`config.mk`:
```
export PLATFORM = asap7
export DESIGN_NAME = booth_div_seq
export DESIGN_NICKNAME = d
export VERILOG_FILES = /design/src/rtl/booth_div_seq.sv
export SDC_FILE = /design/constraint.sdc
export NUM_CORES = 1
export LEC_CHECK = 0
export ABC_AREA = 1
export BUFFER_PORTS_ARGS = -buffer_cell BUFx2_ASAP7_75t_R
export CELL_PAD_IN_SITES_DETAIL_PLACEMENT = 1
export CELL_PAD_IN_SITES_GLOBAL_PLACEMENT = 2
export CORE_AREA = 1 1 20.6 20.8
export CORNER = TC
export CTS_BUF_LIST = BUFx4_ASAP7_75t_R BUFx8_ASAP7_75t_R BUFx16f_ASAP7_75t_R
export CTS_CLUSTER_DIAMETER = 10
export CTS_CLUSTER_SIZE = 28
export DETAILED_ROUTE_END_ITERATION = 16
export DIE_AREA = 0 0 21.6 21.8
export HOLD_SLACK_MARGIN = 6.0
export PLACE_DENSITY_LB_ADDON = 0.1
export SLEW_MARGIN = 40
export SYNTH_ARGS = -nofsm -noshare
export SYNTH_HDL_FRONTEND = slang
export SYNTH_SLANG_ARGS = --single-unit
```
`constraint.sdc`:
```
# times in ps, capacitances in fF
create_clock -name clk -period 610 [get_ports clk]
set_clock_uncertainty 15 [all_clocks]
set_input_delay 61 -clock clk [delete_from_list [all_inputs] [get_ports clk]]
set_output_delay 61 -clock clk [all_outputs]
set_load 0.5 [all_outputs]
```
`src/rtl/booth_div_seq.sv`:
```
// Sequential signed divider: restoring division on magnitudes, one quotient bit per clock,
// with sign fix-up, quotient saturation on overflow and a start/done handshake.
module booth_div_seq #(
    parameter int D_IN = 8
) (
    input  logic              clk,
    input  logic              rst_n,
    input  logic              start,
    input  logic [2*D_IN-1:0] dividend,
    input  logic [D_IN-1:0]   divisor,
    output logic              ready,
    output logic              done,
    output logic [D_IN-1:0]   quotient,
    output logic [D_IN-1:0]   remainder,
    output logic              div_by_zero,
    output logic              overflow,
    output logic [31:0]       count
);

    localparam int DW = 2 * D_IN;
    localparam int IW = $clog2(DW);
    localparam logic [DW-1:0] Q_POS_MAX = DW'((1 << (D_IN - 1)) - 1);
    localparam logic [DW-1:0] Q_NEG_MAX = DW'(1 << (D_IN - 1));

    typedef enum logic [2:0] {
        S_IDLE = 3'd0,
        S_LOAD = 3'd1,
        S_RUN  = 3'd2,
        S_FIX  = 3'd3,
        S_DONE = 3'd4
    } state_t;

    state_t            state_r, state_s;
    logic [DW-1:0]     dvd_r;
    logic [D_IN-1:0]   dvs_r;
    logic [D_IN-1:0]   dvs_mag_r;
    logic [D_IN-1:0]   rem_r;
    logic [DW-1:0]     quo_r;
    logic              sign_q_r, sign_r_r;
    logic [IW-1:0]     iter_r;

    logic [D_IN:0]     rem_sh_s;
    logic              rem_ge_s;
    logic [D_IN-1:0]   rem_nx_s;
    logic [DW-1:0]     quo_nx_s;
    logic [D_IN-1:0]   q_fix_s, r_fix_s;
    logic              ovf_fix_s;

    logic              ready_r, ready_s, done_r, done_s;
    logic [D_IN-1:0]   quotient_r, quotient_s, remainder_r, remainder_s;
    logic              dbz_r, dbz_s, ovf_r, ovf_s;
    logic [31:0]       count_r, count_s;

    // Magnitude of the double-width dividend; the most negative value maps to 2^(DW-1) unsigned.
    function automatic logic [DW-1:0] mag_dividend(input logic [DW-1:0] v);
        if (v[DW-1]) begin
            return ~v + DW'(1);
        end else begin
            return v;
        end
    endfunction

    // Magnitude of the divisor; -2^(D_IN-1) still fits as an unsigned D_IN-bit value.
    function automatic logic [D_IN-1:0] mag_divisor(input logic [D_IN-1:0] v);
        if (v[D_IN-1]) begin
            return ~v + D_IN'(1);
        end else begin
            return v;
        end
    endfunction

    // State register.
    always_ff @(posedge clk or negedge rst_n) begin
        if (!rst_n) begin
            state_r <= S_IDLE;
        end else begin
            state_r <= state_s;
        end
    end

    // Next-state logic.
    always_comb begin
        state_s = state_r;
        case (state_r)
            S_IDLE: begin
                if (start) state_s = S_LOAD;
                else       state_s = S_IDLE;
            end
            S_LOAD: begin
                if (dvs_r == {D_IN{1'b0}}) state_s = S_DONE;
                else                       state_s = S_RUN;
            end
            S_RUN: begin
                if (iter_r == IW'(DW - 1)) state_s = S_FIX;
                else                       state_s = S_RUN;
            end
            S_FIX:   state_s = S_DONE;
            S_DONE:  state_s = S_IDLE;
            default: state_s = S_IDLE;
        endcase
    end

    // One restoring step; the partial remainder stays below |divisor| <= 2^(D_IN-1).
    always_comb begin
        rem_sh_s = {rem_r, quo_r[DW-1]};
        rem_ge_s = (rem_sh_s >= {1'b0, dvs_mag_r});
        if (rem_ge_s) begin
            rem_nx_s = D_IN'(rem_sh_s - {1'b0, dvs_mag_r});
        end else begin
            rem_nx_s = rem_sh_s[D_IN-1:0];
        end
        quo_nx_s = {quo_r[DW-2:0], rem_ge_s};
    end

    // Sign fix-up with range check; the negative side admits one extra magnitude.
    always_comb begin
        if (sign_q_r) begin
            ovf_fix_s = (quo_r > Q_NEG_MAX);
        end else begin
            ovf_fix_s = (quo_r > Q_POS_MAX);
        end
        if (ovf_fix_s) begin
            if (sign_q_r) q_fix_s = {1'b1, {(D_IN-1){1'b0}}};
            else          q_fix_s = {1'b0, {(D_IN-1){1'b1}}};
        end else if (sign_q_r) begin
            q_fix_s = ~quo_r[D_IN-1:0] + D_IN'(1);
        end else begin
            q_fix_s = quo_r[D_IN-1:0];
        end
        if (sign_r_r) begin
            r_fix_s = ~rem_r + D_IN'(1);
        end else begin
            r_fix_s = rem_r;
        end
    end

    // Operand capture and iteration datapath.
    always_ff @(posedge clk or negedge rst_n) begin
        if (!rst_n) begin
            dvd_r     <= {DW{1'b0}};
            dvs_r     <= {D_IN{1'b0}};
            dvs_mag_r <= {D_IN{1'b0}};
            rem_r     <= {D_IN{1'b0}};
            quo_r     <= {DW{1'b0}};
            sign_q_r  <= 1'b0;
            sign_r_r  <= 1'b0;
            iter_r    <= {IW{1'b0}};
        end else begin
            case (state_r)
                S_IDLE: begin
                    if (start) begin
                        dvd_r <= dividend;
                        dvs_r <= divisor;
                    end
                end
                S_LOAD: begin
                    dvs_mag_r <= mag_divisor(dvs_r);
                    quo_r     <= mag_dividend(dvd_r);
                    rem_r     <= {D_IN{1'b0}};
                    sign_q_r  <= dvd_r[DW-1] ^ dvs_r[D_IN-1];
                    sign_r_r  <= dvd_r[DW-1];
                    iter_r    <= {IW{1'b0}};
                end
                S_RUN: begin
                    rem_r  <= rem_nx_s;
                    quo_r  <= quo_nx_s;
                    iter_r <= iter_r + IW'(1);
                end
                default: begin
                end
            endcase
        end
    end

    // Next values for the registered outputs.
    always_comb begin
        quotient_s  = quotient_r;
        remainder_s = remainder_r;
        dbz_s       = dbz_r;
        ovf_s       = ovf_r;
        if (state_s == S_IDLE) ready_s = 1'b1;
        else                   ready_s = 1'b0;
        if (state_s == S_DONE) begin
            done_s  = 1'b1;
            count_s = count_r + 32'd1;
        end else begin
            done_s  = 1'b0;
            count_s = count_r;
        end
        case (state_r)
            S_IDLE: begin
                if (start) begin
                    dbz_s = 1'b0;
                    ovf_s = 1'b0;
                end else begin
                    dbz_s = dbz_r;
                    ovf_s = ovf_r;
                end
            end
            S_LOAD: begin
                if (dvs_r == {D_IN{1'b0}}) begin
                    quotient_s  = {D_IN{1'b1}};
                    remainder_s = dvd_r[D_IN-1:0];
                    dbz_s       = 1'b1;
                    ovf_s       = 1'b0;
                end else begin
                    quotient_s  = quotient_r;
                    remainder_s = remainder_r;
                end
            end
            S_FIX: begin
                quotient_s  = q_fix_s;
                remainder_s = r_fix_s;
                ovf_s       = ovf_fix_s;
                dbz_s       = 1'b0;
            end
            default: begin
            end
        endcase
    end

    // Output registers.
    always_ff @(posedge clk or negedge rst_n) begin
        if (!rst_n) begin
            ready_r     <= 1'b1;
            done_r      <= 1'b0;
            quotient_r  <= {D_IN{1'b0}};
            remainder_r <= {D_IN{1'b0}};
            dbz_r       <= 1'b0;
            ovf_r       <= 1'b0;
            count_r     <= 32'd0;
        end else begin
            ready_r     <= ready_s;
            done_r      <= done_s;
            quotient_r  <= quotient_s;
            remainder_r <= remainder_s;
            dbz_r       <= dbz_s;
            ovf_r       <= ovf_s;
            count_r     <= count_s;
        end
    end

    assign ready       = ready_r;
    assign done        = done_r;
    assign quotient    = quotient_r;
    assign remainder   = remainder_r;
    assign div_by_zero = dbz_r;
    assign overflow    = ovf_r;
    assign count       = count_r;

endmodule
```
`asap7_excerpts/config.mk`:
```
# Excerpt of asap7/config.mk
# The design's config.mk overrides what is set with ?=.
export DONT_USE_CELLS          = *x1p*_ASAP7* *xp*_ASAP7*
export DONT_USE_CELLS          += SDF* ICG*
export MIN_ROUTING_LAYER       ?= M2
export MIN_CLK_ROUTING_LAYER   ?= M4
export MAX_ROUTING_LAYER       ?= M7
```
`asap7_excerpts/tech.lef`:
```
# Excerpt of asap7/lef/asap7_tech_1x_201209.lef
LAYER M2
  TYPE ROUTING ;
  DIRECTION HORIZONTAL ;
  WIDTH 0.018 ;
  PITCH 0.045 0.036 ;
END M2
LAYER M3
  TYPE ROUTING ;
  DIRECTION VERTICAL ;
  PITCH 0.036 ;
  WIDTH 0.018 ;
END M3
LAYER M4
  TYPE ROUTING ;
  DIRECTION HORIZONTAL ;
  PITCH 0.048 ;
  WIDTH 0.024 ;
END M4
LAYER M5
  TYPE ROUTING ;
  DIRECTION VERTICAL ;
  PITCH 0.048 ;
  WIDTH 0.024 ;
END M5
LAYER M6
  TYPE ROUTING ;
  DIRECTION HORIZONTAL ;
  PITCH 0.064 ;
  WIDTH 0.032 ;
END M6
LAYER M7
  TYPE ROUTING ;
  DIRECTION VERTICAL ;
  PITCH 0.064 ;
  WIDTH 0.032 ;
  TYPE ROUTING ;
  DIRECTION VERTICAL ;
END M7
# Excerpt of asap7/lef/asap7sc7p5t_28_R_1x_220121a.lef
SITE asap7sc7p5t
  CLASS CORE ;
  SIZE 0.054 BY 0.270 ;
END asap7sc7p5t
```
`asap7_excerpts/setRC.tcl`:
```
# Excerpt of asap7/setRC.tcl
# Resistance in kohm and capacitance in fF, per um of wire. Final timing uses extracted values instead.
set_layer_rc -layer M2 -resistance 4.62311E-02 -capacitance 1.84542E-01
set_layer_rc -layer M3 -resistance 3.63251E-02 -capacitance 1.53955E-01
set_layer_rc -layer M4 -resistance 2.03083E-02 -capacitance 1.89434E-01
set_layer_rc -layer M5 -resistance 1.93005E-02 -capacitance 1.71593E-01
set_layer_rc -layer M6 -resistance 1.18619E-02 -capacitance 1.76146E-01
set_layer_rc -layer M7 -resistance 1.25311E-02 -capacitance 1.47030E-01
set_wire_rc -signal -resistance 3.23151E-02 -capacitance 1.73323E-01
set_wire_rc -clock -resistance 5.13971E-02 -capacitance 1.44549E-01
```
`asap7_excerpts/cells.lib`:
```
/* Parts of the Liberty data used for synthesis and timing (excerpt, values as in the source).
   Cells: for some kinds of gate, the type with the most instances after synthesis of the first run.
   It also covers part of the worst setup path after layout of the first run. Delay tables are given
   for some arcs of that path, cut to the rows and columns near its slews and loads. Of an arc's
   conditions, only those that set its delay on the path are kept. All files have the units and
   conditions of the first. Everything else is left out. */
/* asap7/lib/NLDM/asap7sc7p5t_AO_RVT_TT_nldm_211120.lib.gz */
library (asap7sc7p5t_AO_RVT_TT_nldm_211120) {
  delay_model : table_lookup;
  capacitive_load_unit (1,ff);
  leakage_power_unit : "1pW";
  time_unit : "1ps";
  voltage_unit : "1V";
  nom_temperature : 25;
  nom_voltage : 0.7;
  operating_conditions (PVT_0P7V_25C) {
    process : 1;
    temperature : 25;
    voltage : 0.7;
  }
  lu_table_template (delay_template_7x7_x1) {
    variable_1 : input_net_transition;
    variable_2 : total_output_net_capacitance;
  }
  cell (AOI21x1_ASAP7_75t_R) {
    area : 0.11664;
    pin (Y) {
      direction : output;
      function : "(!A1 * !B) + (!A2 * !B)";
      timing () {
        related_pin : "A2";
        timing_sense : negative_unate;
        timing_type : combinational;
        cell_rise (delay_template_7x7_x1) {
          index_1 ("20, 40");
          index_2 ("0.72, 1.44");
          values ( \
            "14.1163, 17.1697", \
            "17.6764, 21.3561" \
          );
        }
      }
    }
    pin (A1) {
      direction : input;
      capacitance : 1.11252;
    }
    pin (A2) {
      direction : input;
      capacitance : 0.963289;
    }
    pin (B) {
      direction : input;
      capacitance : 1.13437;
    }
  }
}
/* asap7/lib/NLDM/asap7sc7p5t_INVBUF_RVT_TT_nldm_220122.lib.gz */
library (asap7sc7p5t_INVBUF_RVT_TT_nldm_211120) {
  cell (INVx1_ASAP7_75t_R) {
    area : 0.04374;
    leakage_power () {
      value : 51.1588;
    }
    pin (Y) {
      direction : output;
      function : "!A";
    }
    pin (A) {
      direction : input;
      capacitance : 0.619928;
    }
  }
}
/* asap7/lib/NLDM/asap7sc7p5t_OA_RVT_TT_nldm_211120.lib.gz */
library (asap7sc7p5t_OA_RVT_TT_nldm_211120) {
  lu_table_template (delay_template_7x7_x1) {
    variable_1 : input_net_transition;
    variable_2 : total_output_net_capacitance;
  }
  cell (OAI21x1_ASAP7_75t_R) {
    area : 0.11664;
    pin (Y) {
      direction : output;
      function : "(!A1 * !A2) + (!B)";
      timing () {
        related_pin : "B";
        timing_sense : negative_unate;
        timing_type : combinational;
        when : "(!A1 * A2)";
        cell_fall (delay_template_7x7_x1) {
          index_1 ("20, 40");
          index_2 ("0.72, 1.44");
          values ( \
            "12.418, 15.0063", \
            "15.9785, 19.4435" \
          );
        }
      }
    }
    pin (A1) {
      direction : input;
      capacitance : 1.1124;
    }
    pin (A2) {
      direction : input;
      capacitance : 0.952497;
    }
    pin (B) {
      direction : input;
      capacitance : 1.25069;
    }
  }
}
/* asap7/lib/NLDM/asap7sc7p5t_SEQ_RVT_TT_nldm_220123.lib */
library (asap7sc7p5t_SEQ_RVT_TT_nldm_220123) {
  cell (DFFASRHQNx1_ASAP7_75t_R) {
    area : 0.37908;
    leakage_power () {
      value : 288.555;
    }
    pin (QN) {
      direction : output;
      function : "IQN";
    }
    pin (CLK) {
      direction : input;
      capacitance : 0.462899;
    }
    pin (D) {
      direction : input;
      capacitance : 0.561679;
    }
    pin (RESETN) {
      direction : input;
      capacitance : 0.73979;
    }
    pin (SETN) {
      direction : input;
      capacitance : 1.07945;
    }
    ff (IQN,IQNN) {
      clear : "!SETN";
      clocked_on : "CLK";
      next_state : "!D";
      preset : "!RESETN";
    }
  }
}
/* asap7/lib/NLDM/asap7sc7p5t_SIMPLE_RVT_TT_nldm_211120.lib.gz */
library (asap7sc7p5t_SIMPLE_RVT_TT_nldm_211120) {
  lu_table_template (delay_template_7x7_x1) {
    variable_1 : input_net_transition;
    variable_2 : total_output_net_capacitance;
  }
  cell (AND4x1_ASAP7_75t_R) {
    area : 0.10206;
    pin (Y) {
      direction : output;
      function : "(A * B * C * D)";
      timing () {
        related_pin : "A";
        timing_sense : positive_unate;
        timing_type : combinational;
        cell_rise (delay_template_7x7_x1) {
          index_1 ("5, 10, 20");
          index_2 ("2.88, 5.76");
          values ( \
            "37.5555, 49.8117", \
            "38.6715, 50.9295", \
            "41.2806, 53.5437" \
          );
        }
      }
    }
    pin (A) {
      direction : input;
      capacitance : 0.59462;
    }
    pin (B) {
      direction : input;
      capacitance : 0.552521;
    }
    pin (C) {
      direction : input;
      capacitance : 0.549304;
    }
    pin (D) {
      direction : input;
      capacitance : 0.567779;
    }
  }
  cell (NAND2x1_ASAP7_75t_R) {
    area : 0.08748;
    leakage_power () {
      value : 91.2355;
    }
    pin (Y) {
      direction : output;
      function : "(!A) + (!B)";
      timing () {
        related_pin : "B";
        timing_sense : negative_unate;
        timing_type : combinational;
        cell_rise (delay_template_7x7_x1) {
          index_1 ("80, 160");
          index_2 ("0.72, 1.44, 2.88");
          values ( \
            "24.1527, 30.6965, 40.686", \
            "33.4962, 42.2914, 56.0224" \
          );
        }
      }
    }
    pin (A) {
      direction : input;
      capacitance : 0.990183;
    }
    pin (B) {
      direction : input;
      capacitance : 0.990331;
    }
  }
  cell (NOR2x1_ASAP7_75t_R) {
    area : 0.08748;
    leakage_power () {
      value : 82.0628;
    }
    pin (Y) {
      direction : output;
      function : "(!A * !B)";
    }
    pin (A) {
      direction : input;
      capacitance : 1.00136;
    }
    pin (B) {
      direction : input;
      capacitance : 1.01718;
    }
  }
}
```
; ---- Yosys cells after proc, flatten, opt, wreduce, memory -nomap -nowiden
; Index checks and enable logic that the tools add are counted.
[word_totals]
out_inout_bits = 52
regBits = 117
wordCells = 73
[op_classes]
n_reduce_logical = 9
n_bitwise = 5
muxes = 26
eq_ne = 7
addsub = 7
n_lt_le_gt_ge = 3
[op_table]
columns = cell, count
row1 = $mux W8, 8
row2 = $pmux W8 S2, 3
row3 = $add A32 B1 Y32 const B, 1
row4 = $pmux W16 S2, 1
row5 = $add A8 B1 Y8 const B, 3
row6 = $not A8 Y8, 3
row7 = $add A16 B1 Y16 const B, 1
row8 = $gt A16 B7 Y1 const B, 1
row9 = $gt A16 B8 Y1 const B, 1
row10 = $mux W16, 1
row11 = $not A16 Y16, 1
row12 = $pmux W3 S4, 1
row13 = $ge A9 B8 Y1, 1
row14 = $logic_not A8 Y1, 1
row15 = $mux W1, 8
row16 = $pmux W4 S2, 1
row17 = $sub A8 B8 Y8, 1
row18 = $eq A3 B2 Y1 const B, 2
row19 = $logic_not A3 Y1, 2
row20 = $pmux W1 S3, 2
row21 = $add A4 B1 Y4 const B, 1
row22 = $eq A4 B4 Y1 const B, 1
row23 = $ne A2 B2 Y1 const B, 2
row24 = $reduce_and A2 Y1, 2
row25 = 7 further kinds, 8

; ---- Depth between registers and ports, before layout
; Gate-level depths: netlist of the first run.
[logic_depth]
depth_word = 5
ltp_mapped = 10
depth_no_buf = 10

; ---- Worst setup path after synthesis of the first run
; No wires, ideal clock.
[synth_timing]
kind = reg-to-reg
startpoint = register rem_r[5]
endpoint = register rem_r[0]
t_required_ps = 569.3
arrival_ps = 281.7
stages_incl_launch_ff = 10
setup_slack_ps = 287.6
period_less_slack_ps = 322.4
cell_sequence = DFFASRHQNx1 > INVx4 > NAND2x1 > NAND2x1 > NOR2x1 > AND3x1 > INVx1 > OAI21x1 > NOR2x1 > OAI21x1
[synth_between]
elab_chain_cells = 3
[synth_lines]
columns = item, line_no
row1 = "start, declared", 37  ; logic [D_IN-1:0] rem_r;
row2 = "start signal, assigned", 143  ; rem_r <= {D_IN{1'b0}};
row3 = "start signal, assigned", 159  ; rem_r <= {D_IN{1'b0}};
row4 = "start signal, assigned", 165  ; rem_r <= rem_nx_s;
row5 = $ge A9 B8 Y1, 106  ; rem_ge_s = (rem_sh_s >= {1'b0, dvs_mag_r});
row6 = $mux W8, 107  ; if (rem_ge_s) begin
row7 = $pmux W8 S2, 149  ; case (state_r)
; Every way passes these cells.
; A chain may end at the register's enable or synchronous reset.

; ---- Worst setup path after layout of the first run
[layout_timing]
startpoint = register dvs_r[0]
endpoint = register count_r[14], in the netlist count[14]
[layout_between]
elab_chain_cells = 4
[layout_lines]
columns = item, line_no
row1 = "start, declared", 35  ; logic [D_IN-1:0] dvs_r;
row2 = "start signal, assigned", 141  ; dvs_r <= {D_IN{1'b0}};
row3 = "start signal, assigned", 153  ; dvs_r <= divisor;
row4 = $logic_not A8 Y1, 90  ; if (dvs_r == {D_IN{1'b0}}) state_s = S_DONE;
row5 = $mux W3, 90
row6 = $pmux W3 S4, 84  ; case (state_r)
row7 = $eq A3 B3 Y1, 183  ; if (state_s == S_DONE) begin
row8 = "end signal, assigned", 239  ; count_r <= count_s;
row9 = "end, declared", 52  ; logic [31:0] count_r, count_s;
; Every way passes these cells.

; ---- Use of the excerpt's cells after synthesis of the first run
[synth_cells_by_type]
columns = lib_cell, count, area_um2
row1 = INVx1, 140, 6.124
row2 = NOR2x1, 126, 11.022
row3 = DFFASRHQNx1, 116, 43.973
row4 = NAND2x1, 96, 8.398
row5 = OAI21x1, 52, 6.065
row6 = AOI21x1, 32, 3.732
row7 = AND4x1, 10, 1.021
row8 = other types (24), 292, 33.242
row9 = total, 864, 113.578

; ---- Worst setup path after layout of the first run, arc by arc
; With extracted wires. A load is pins plus wire; the timer also models wire resistance, so a delay can differ from the table's value at that load.
[layout_launch]
kind = reg-to-reg
launch_clock_arrival_ps = 108.4
[layout_arcs]
columns = lib_cell, pins, edge_in_out, wire_delay_in_ps, in_slew_ps, fanout, load_fF, arc_delay_ps, out_arrival_ps
row1 = DFFASRHQNx1, CLK->QN, rise->rise, 0.0, 13.1, 4, 4.42, 75.0, 183.4
row2 = AND3x4, A->Y, rise->rise, 0.8, 54.6, 4, 3.22, 38.3, 222.5
row3 = AND4x1, A->Y, rise->rise, 0.2, 16.0, 3, 3.44, 42.2, 265.0
row4 = NAND2x1, B->Y, rise->fall, 0.9, 39.5, 2, 2.79, 22.4, 288.2
row5 = AOI21x1, A2->Y, fall->rise, 0.6, 27.7, 1, 1.28, 18.0, 306.8
row6 = BUFx6f, A->Y, rise->rise, 0.1, 24.0, 68, 69.25, 44.9, 351.8
row7 = INVx2, A->Y, rise->fall, 22.9, 139.3, 15, 17.73, 71.8, 446.6
row8 = NAND2x1, B->Y, fall->rise, 1.5, 96.1, 1, 1.32, 31.8, 479.8
row9 = OAI21x1, B->Y, rise->fall, 0.1, 34.4, 1, 0.62, 14.6, 494.5
[layout_path_end]
arrival_ps = 494.6
t_required_ps = 692.3
setup_slack_ps = 197.7

==> flow_metrics.env, run 1 <==
export IMPL_antenna_left=0
export IMPL_synth_compound_area_share_pct=17.83
export IMPL_synth_xor_area_share_pct=9.602
export IMPL_r2r_start="dvs_r[0]"
export IMPL_dp_cells=1180
export IMPL_power_leakage_nw=98.28
export IMPL_start_kind="flop"
export IMPL_worst_r2r_cell_count=8
export IMPL_hold_buffers=86
export IMPL_crit_arrival_ps=495
export IMPL_fin_crit_ps=412.3
export IMPL_cts_tree="done"
export IMPL_end_kind="flop"
export IMPL_drive_above_1_share_pct=26.11
export IMPL_maxCapViolations=0
export IMPL_grt_pass1_vias=7622
export IMPL_clk_pin_slew_ps=13
export IMPL_max_freq_ghz=2.426
export IMPL_setup_violations=0
export IMPL_yosysSeqAreaShare_pct=38.72
export IMPL_finalPower_mw=1.505
export IMPL_gp_congestion=0.5353
export IMPL_core_um2=385.3
export IMPL_irDropWorstVdd_uv=3887
export IMPL_crit_path_cell_trace="AND3x4 > AND4x1 > NAND2x1 > AOI21x1 > BUFx6f > INVx2 > NAND2x1 > OAI21x1"
export IMPL_max_slew_margin_pct=47.16
export IMPL_viasPerCell=6.049
export IMPL_finalMaxSlewViolations=0
export IMPL_post_dp_cell_area_um2=127.0
export IMPL_die_x_um=21.60
export IMPL_insertion_delay_ps=111
export IMPL_dr_total_vias=7834
export IMPL_synthAdderAreaFrac_pct=0.1797
export IMPL_wl_per_cell_um=2.037
export IMPL_crit_top_cell="NAND2x1"
export IMPL_finish_utilization_pct=36.29
export IMPL_m2_usage_pct=17.10
export IMPL_cts_buffers=17
export IMPL_io_buffers=78
export IMPL_p_switching_uw=629.2
export IMPL_overflow=0
export IMPL_holdCritPathClass="in -> async"
export IMPL_grt_util_m3_pct=13.76
export IMPL_reg2reg_to="count[14]"
export IMPL_area_delta_synth_final_pct=23.12
export IMPL_synthFlopType="DFFASRHQNx1"
export IMPL_rows=73
export IMPL_start_util_pct=29.48
export IMPL_post_cts_setup_buffers=0
export IMPL_nets=1167
export IMPL_syn_cell_area_um2=113.6
export IMPL_drtIter0Drc=86
export IMPL_ys_warn_count=1
export IMPL_totalWireLength_mm=2.638
export IMPL_ioPinCount=79
export IMPL_ys_seq_elements=116
export IMPL_synth_area_per_cell_um2=0.1315
export IMPL_dp_hpwl_mm=2.010
export IMPL_htreeDepth=4
export IMPL_cts_root_buf="BUFx4"
export IMPL_internal_power_uw=875.7
export IMPL_max_stage_delay_ps=75
export IMPL_synth_distinct_cells=31
export IMPL_hold_viol=0
export IMPL_worst_pin_slew_ps=169.1
export IMPL_pwr_share_seq_pct=26.3
export IMPL_crit_slowest_cell="DFFASRHQNx1"
export IMPL_final_cells=1295
export IMPL_holdWs_ps=16.47
export IMPL_power_density_mw_per_mm2=10760
export IMPL_p_sw_share_pct=41.81
export IMPL_route_detailed_drc=0
export IMPL_p_comb_share_pct=52.2
export IMPL_grt_use_m4_pct=2.623
export IMPL_synth_comb_area_leader="simple AND/OR/NAND/NOR gates"
export IMPL_stdcell_area_um2=139.8
export IMPL_synthCells=864
export IMPL_chipHeight_um=21.80
export IMPL_grt_first_pass_wirelength_mm=4.150
export IMPL_die_area_um2=470.9
export IMPL_async_flop_share_pct=100.0
export IMPL_grt_busiest_layer="M2"
export IMPL_pwr_share_clk_pct=21.4
export IMPL_worstPathMaxFanout=68
export IMPL_worstSetupPathType="reg -> reg"
export IMPL_dr_pass1_iters=4
export IMPL_setup_tns_ps=0
export IMPL_yosys_area_share_simple_pct=25.83
export IMPL_cts_sinks=116
export IMPL_fin_ws_ps=197.7
export IMPL_status="complete, no violations"
export IMPL_antenna_cells=0
export IMPL_cp_data_required_time_ps=692
export IMPL_r2r_slack_ps=198
export IMPL_pre_cts_slack_ps=201.3
export IMPL_clockBufferDepth=2
export IMPL_grt_setup_unrepaired="false"
export IMPL_period_share_pct=67.58
export IMPL_grt_max_degree=69
export IMPL_grt_usage_pct=7.209
==> worst max-delay path by stage <==
stage	from	end	slack [ps]	cells after the start
final	dvs_r[0]	count[14]	198	8
after global routing	dvs_r[0]	count[31]	165	8
after CTS	dvs_r[0]	remainder[6]	196	8
after detailed placement	state_r[1]	remainder[2]	201	7
after global placement	state_r[1]	quo_r[0]	160	6
after floorplan	rem_r[5]	rem_r[0]	288	9
==> power groups by stage <==
stage	logic, mW	registers, mW	clock network (mW)
5_1_grt	0.839	0.405	0.339
4_1_cts	0.799	0.399	0.329
6_report	0.786	0.396	0.322
2_1_floorplan	0.683	0.375	0
3_5_place_dp	0.776	0.403	0
3_3_place_gp	0.764	0.402	0
==> Yosys cell counts, types with 5 or more instances <==
master	number	share of area (%)
XOR2x2	61	8.6
AO32x1	6	0.62
BUFx2	22	1.4
NOR3x1	11	1.6
XNOR2x2	7	0.99
AO22x1	5	0.58
AND3x1	38	2.9
DFFASRHQNx1	116	39
INVx1	140	5.4
NAND2x1	96	7.4
AND2x2	20	1.5
AO21x1	77	5.9
AOI22x1	6	0.77
BUFx3	6	0.46
NOR2x1	126	9.7
OA21x2	6	0.54
NAND3x1	11	1.6
OAI21x1	52	5.3
AND4x1	10	0.90
AOI21x1	32	3.3
==> flip-flops by register name, summed over array words and instances (netlist names), 2 cells and up <==
name	cells
count	32
dvd_r	16
quo_r	16
dvs_mag_r	8
dvs_r	8
quotient	8
rem_r	8
remainder	8
iter_r	4
state_r	2
==> critical path, delay by kind of cell, from the launching register on <==
| family | cells | cell delay, ps |
|---|---|---|
| flops | 1 | 75 |
| simple gates | 4 | 135 |
| buf+inv | 2 | 117 |
| compound gates | 2 | 33 |
==> logic make-up after synthesis <==
group           count (synthesis)
xor+xnor                       68
other cells                     1
flops                         116
buf+inv                       174
simple gates                  314
compound gates                190
fa+ha+maj                       1
==> cells in the final DEF (no fill, tap or decap), drive strengths merged, types with 2 or more instances in the layout <==
cell type / n
NAND2: 96
NAND3: 11
BUF: 196
INV: 148
TIEHI: 116
AO221: 3
AND4: 10
XOR2: 61
AO32: 6
NOR2: 126
AOI21: 32
OA21: 6
AND2: 20
OAI22: 2
AOI22: 6
XNOR2: 7
AO22: 5
AO21: 77
DFFASRHQN: 116
AND3: 39
NOR3: 11
OAI21: 52
==> routing by layer <==
metal	up-vias	wire length [um]
M7	-	0
M3	180	1265
M5	0	53
M2	4445	1185
M1	3161	-
M4	48	134
M6	0	0
==> layout make-up <==
| type | instances | area [um^2] |
|---|---|---|
| Sequential cell | 116 | 43.97 |
| Multi-Input combinational cell | 573 | 60.70 |
| Inverter | 143 | 6.328 |
| Tie cell | 116 | 5.074 |
| Fill cell | 2344 | 245.5 |
| Clock buffer | 24 | 6.094 |
| Clock inverter | 5 | 0.3499 |
| Tap cell | 146 | 4.257 |
| Timing Repair Buffer | 172 | 13.06 |
Power figures use the tool's default switching activity.
==> inputs of run 2 (changes only) <==
clock period = 410 ps   (was 610 ps; I/O delays follow)
==> flow_metrics.env, run 2 (synthesis results as in run 1) <==
export IMPL_fin_crit_ps=355.2
export IMPL_p_switching_uw=964.7
export IMPL_finish_utilization_pct=37.10
export IMPL_grt_max_degree=62
export IMPL_fin_ws_ps=54.82
export IMPL_die_x_um=21.60
export IMPL_layout_common_cells="BUFx2 (189), INVx1 (140), NOR2x1 (126), DFFASRHQNx1 (116), TIEHIx1 (116)"
export IMPL_io_buffers=78
export IMPL_worstPathMaxFanout=17
export IMPL_r2r_slack_ps=55
export IMPL_worst_r2r_cell_count=5
export IMPL_cts_buffers=17
export IMPL_rows=73
export IMPL_route_detailed_drc=0
export IMPL_totalWireLength_mm=2.724
export IMPL_p_comb_share_pct=53.7
export IMPL_core_um2=385.3
export IMPL_dp_hpwl_mm=2.035
export IMPL_grt_usage_pct=7.245
export IMPL_setup_tns_ps=0
export IMPL_start_util_pct=29.48
export IMPL_grt_pass1_vias=7945
export IMPL_cts_root_buf="BUFx4"
export IMPL_holdCritPathClass="in -> reg"
export IMPL_status="complete, no violations"
export IMPL_clk_pin_slew_ps=15
export IMPL_ioPinCount=79
export IMPL_htreeDepth=4
export IMPL_mostFrequentLayoutCell="BUFx2"
export IMPL_finalMaxSlewViolations=0
export IMPL_insertion_delay_ps=110
export IMPL_antenna_cells=0
export IMPL_setup_violations=0
export IMPL_post_cts_setup_buffers=0
export IMPL_drtIter0Drc=123
export IMPL_period_share_pct=86.63
export IMPL_internal_power_mw=1.312
export IMPL_grt_first_pass_wirelength_mm=4.251
export IMPL_cts_sinks=116
export IMPL_pwr_share_seq_pct=25.2
export IMPL_end_kind="flop"
export IMPL_irDropWorstVdd_uv=4141
export IMPL_hold_viol=0
export IMPL_finalPower_mw=2.276
export IMPL_gp_congestion=0.5396
export IMPL_r2r_start="state_r[0]"
export IMPL_worst_pin_slew_ps=174.7
export IMPL_area_delta_synth_final_pct=25.84
export IMPL_drive_above_1_share_pct=28.60
export IMPL_p_sw_share_pct=42.38
export IMPL_whs_endpoint="dvs_r[2]"
export IMPL_dr_total_vias=8066
export IMPL_dr_pass1_iters=3
export IMPL_nets=1204
export IMPL_grt_setup_unrepaired="false"
export IMPL_cp_data_required_time_ps=481
export IMPL_worstSetupPathType="reg -> reg"
export IMPL_min_from="divisor[2]"
export IMPL_largest_register_ffs=32
export IMPL_max_freq_ghz=2.816
export IMPL_pre_cts_slack_ps=57.05
export IMPL_fillers=2403
export IMPL_antenna_left=0
export IMPL_viasPerCell=6.042
export IMPL_maxCapViolations=0
export IMPL_pwr_share_clk_pct=21.1
export IMPL_min_path_cells=7
export IMPL_wl_per_cell_um=2.040
export IMPL_holdWs_ps=19.19
export IMPL_start_kind="flop"
export IMPL_clockBufferDepth=2
export IMPL_cts_tree="done"
export IMPL_die_area_um2=470.9
export IMPL_power_density_mw_per_mm2=15930
export IMPL_chipHeight_um=21.80
export IMPL_power_leakage_nw=101.8
export IMPL_reg2reg_to="dvd_r[9]"
export IMPL_overflow=0
export IMPL_crit_arrival_ps=426
export IMPL_max_slew_margin_pct=45.39
[run 2: metrics by stage]
| stage | cells | cell area (um^2) |
|---|---|---|
| finish | 1335 | 142.9 |
| global placement | 1189 | 127.8 |
| floorplan | 979 | 118.6 |
| CTS | 1330 | 142.2 |
| global route | 1335 | 142.9 |
| detailed placement | 1189 | 127.8 |
[run 2: worst max-delay path, cell delays in order (launching register included)]
cell and delay, ps:
DFFASRHQNx1 73, BUFx3 42, AND2x2 57, INVx1 85, AO21x1 37, BUFx2 19
[run 2: layout make-up]
| type | count | area, um^2 | area share, % |
|---|---|---|---|
| tap | 146 | 4.257 | 2.979 |
| multi-input combinational | 573 | 60.70 | 42.47 |
| tie | 116 | 5.074 | 3.550 |
| clock inverter | 12 | 1.006 | 0.7039 |
| sequential | 116 | 43.97 | 30.77 |
| inverter | 143 | 6.328 | 4.427 |
| clock buffer | 20 | 5.540 | 3.876 |
| timing repair buffer | 209 | 16.05 | 11.23 |
[run 2: how the worst max path moves through the flow]
stage                     slack, ps  startpoint  endpoint
after floorplan                  88    rem_r[5]  rem_r[0]
after global placement           64    rem_r[5]  rem_r[3]
after detailed placement         57    rem_r[5]  rem_r[4]
after CTS                        53  state_r[0]  dvs_r[2]
after global routing             42    dvs_r[0]  count[1]
final                            55  state_r[0]  dvd_r[9]
[run 2: layer usage]
layer | share of wire (%) | vias to the layer above | wire (um) | global-route usage [%]
M3 | 50 | 200 | 1354 | 14.74
M2 | 45 | 4589 | 1214 | 17.23
M7 | 0 | - | 0 | 0
M5 | 1.6 | 0 | 44 | 1.688
M4 | 4.0 | 39 | 110 | 1.646
M6 | 0 | 0 | 0 | 0
M1 | - | 3238 | - | -
[run 2: what timing repair did]
action,in CTS,in global routing
hold endpoints to repair,103,5
gates resized for setup,0,0
hold buffers,109,3
[run 2: power groups by stage]
stage               combinational, mW  clock, mW  sequential (mW)
CTS                              1.24      0.490            0.576
global placement                 1.17          0            0.581
detailed placement               1.17          0            0.582
finish                           1.22      0.481            0.574
floorplan                        1.02          0            0.558
global route                     1.30      0.504            0.585
==> inputs of run 3 (changes only) <==
clock period = 381 ps   (was 410 ps; I/O delays follow)
==> flow_metrics.env, run 3 (synthesis results as in run 1) <==
export IMPL_worstSetupPathType="reg -> reg"
export IMPL_start_util_pct=29.48
export IMPL_top_layer_used="M5"
export IMPL_power_density_mw_per_mm2=17300
export IMPL_grt_usage_pct=7.297
export IMPL_area_delta_synth_final_pct=26.38
export IMPL_cts_tree="done"
export IMPL_status="complete, no violations"
export IMPL_cts_resized=0
export IMPL_gp_congestion=0.5475
export IMPL_rows=73
export IMPL_whs_endpoint="div_by_zero"
export IMPL_worst_r2r_cell_count=9
export IMPL_start_kind="flop"
export IMPL_clk_pin_slew_ps=15
export IMPL_worst_pin_slew_ps=167.5
export IMPL_p_sw_share_pct=42.06
export IMPL_min_path_cells=7
export IMPL_cts_root_buf="BUFx4"
export IMPL_cts_sinks=116
export IMPL_setup_violations=0
export IMPL_pwr_share_seq_pct=24.7
export IMPL_antenna_cells=0
export IMPL_die_area_um2=470.9
export IMPL_finalMaxSlewViolations=0
export IMPL_nets=1211
export IMPL_setup_tns_ps=0
export IMPL_max_slew_margin_pct=47.65
export IMPL_min_from="start"
export IMPL_mostFrequentLayoutCell="BUFx2"
export IMPL_fillers=2384
export IMPL_wl_m2_mm=1.218
export IMPL_end_kind="flop"
export IMPL_grt_max_degree=48
export IMPL_period_share_pct=92.60
export IMPL_drive_above_1_share_pct=29.01
export IMPL_htreeDepth=4
export IMPL_crit_arrival_ps=423
export IMPL_hold_viol=0
export IMPL_grt_first_pass_wirelength_mm=4.258
export IMPL_core_um2=385.3
export IMPL_grt_setup_unrepaired="false"
export IMPL_wl_per_cell_um=2.031
export IMPL_wl_m3_mm=1.344
export IMPL_irDropWorstVdd_uv=5166
export IMPL_layout_common_cells="BUFx2 (190), INVx1 (140), NOR2x1 (126), DFFASRHQNx1 (116), TIEHIx1 (116)"
export IMPL_internal_power_mw=1.439
export IMPL_totalWireLength_mm=2.726
export IMPL_r2r_start="rem_r[5]"
export IMPL_overflow=0
export IMPL_worstPathMaxFanout=9
export IMPL_fin_crit_ps=352.8
export IMPL_dr_pass1_iters=4
export IMPL_dp_hpwl_mm=2.052
export IMPL_grt_pass1_vias=7905
export IMPL_drtIter0Drc=93
export IMPL_route_detailed_drc=0
export IMPL_largest_register_ffs=32
export IMPL_chipHeight_um=21.80
export IMPL_r2r_slack_ps=28
export IMPL_reg2reg_to="rem_r[1]"
export IMPL_maxCapViolations=0
export IMPL_die_x_um=21.60
export IMPL_max_freq_ghz=2.834
export IMPL_viasPerCell=6.092
export IMPL_clockBufferDepth=2
export IMPL_power_leakage_nw=103.0
export IMPL_holdCritPathClass="in -> reg"
export IMPL_p_switching_mw=1.044
export IMPL_insertion_delay_ps=109
export IMPL_p_comb_share_pct=53.6
export IMPL_cp_data_required_time_ps=451
export IMPL_dr_total_vias=8175
export IMPL_cts_buffers=17
export IMPL_routed_wl_m4_um=116
export IMPL_io_buffers=78
export IMPL_pwr_share_clk_pct=21.7
export IMPL_finalPower_mw=2.483
export IMPL_antenna_left=0
export IMPL_ioPinCount=79
[run 3: cell types whose count changed in the layout (fill, tap and decap cells not counted), moves of 2 or more]
cell and change:
BUFx12 -2, BUFx3 +7, BUFx4 -3, BUFx6f +2, BUFx8 +4, INVx2 -2
INVx4 +3, INVx5 -3
[run 3: power by group through the flow]
stage / clock network [mW] / logic [mW] / registers (mW)
global placement: 0 / 1.28 / 0.621
floorplan: 0 / 1.09 / 0.600
global route: 0.563 / 1.41 / 0.625
CTS: 0.549 / 1.35 / 0.616
detailed placement: 0 / 1.28 / 0.622
finish: 0.540 / 1.33 / 0.613
[run 3: how the worst max path moves through the flow]
| stage | cells after the start | to | slack [ps] | start |
|---|---|---|---|---|
| floorplan | 9 | rem_r[0] | 59 | rem_r[5] |
| global placement | 9 | rem_r[0] | 35 | rem_r[5] |
| detailed placement | 9 | rem_r[4] | 27 | rem_r[5] |
| CTS | 9 | rem_r[1] | 30 | rem_r[5] |
| global route | 9 | rem_r[1] | 13 | rem_r[5] |
| finish | 9 | rem_r[1] | 28 | rem_r[5] |
[run 3: per-stage QoR]
step | cell area, um^2 | setup slack [ps] | hold slack, ps | util (%) | instances
floorplan | 118.6 | 58.62 | -3.568 | - | 979
global placement | 128.5 | 35.15 | 43.77 | 33.34 | 1197
detailed placement | 128.5 | 27.41 | 44.20 | 33.34 | 1197
CTS | 143.5 | 29.85 | 9.775 | 37.26 | 1342
global route | 143.5 | 13.09 | 10.35 | 37.26 | 1342
finish | 143.5 | 28.20 | 12.79 | 37.26 | 1342
[run 3: area by class of cell]
cell class	instances	area (um^2)	share of cell area (%)
clock inverters	11	0.9185	0.6399
repair buffers	216	16.36	11.40
flip-flops and latches	116	43.97	30.63
multi-input cells	573	60.70	42.29
tie cells	116	5.074	3.535
inverters	143	6.328	4.408
clock buffers	21	5.934	4.134
well taps	146	4.257	2.966
[run 3: critical path: stages, from the launching register on]
cell and delay (ps):
DFFASRHQNx1 82, INVx4 20, NAND2x1 21, NAND2x1 19, NOR2x1 25, AND3x1 36, INVx1 13, OAI21x1 49
NOR2x1 26, OAI21x1 16
[run 3: repair_timing]
item                                   4_1_cts  5_1_grt
endpoints found under the hold margin      138        0
setup buffers                                0        0
hold buffers                               113        0
[run 3: routing by layer]
metal | track usage (%) | vias to the layer above
M7 | 0 | -
M6 | 0 | 0
M5 | 1.722 | 0
M4 | 1.805 | 48
M3 | 14.71 | 202
M2 | 17.37 | 4673
M1 | - | 3252
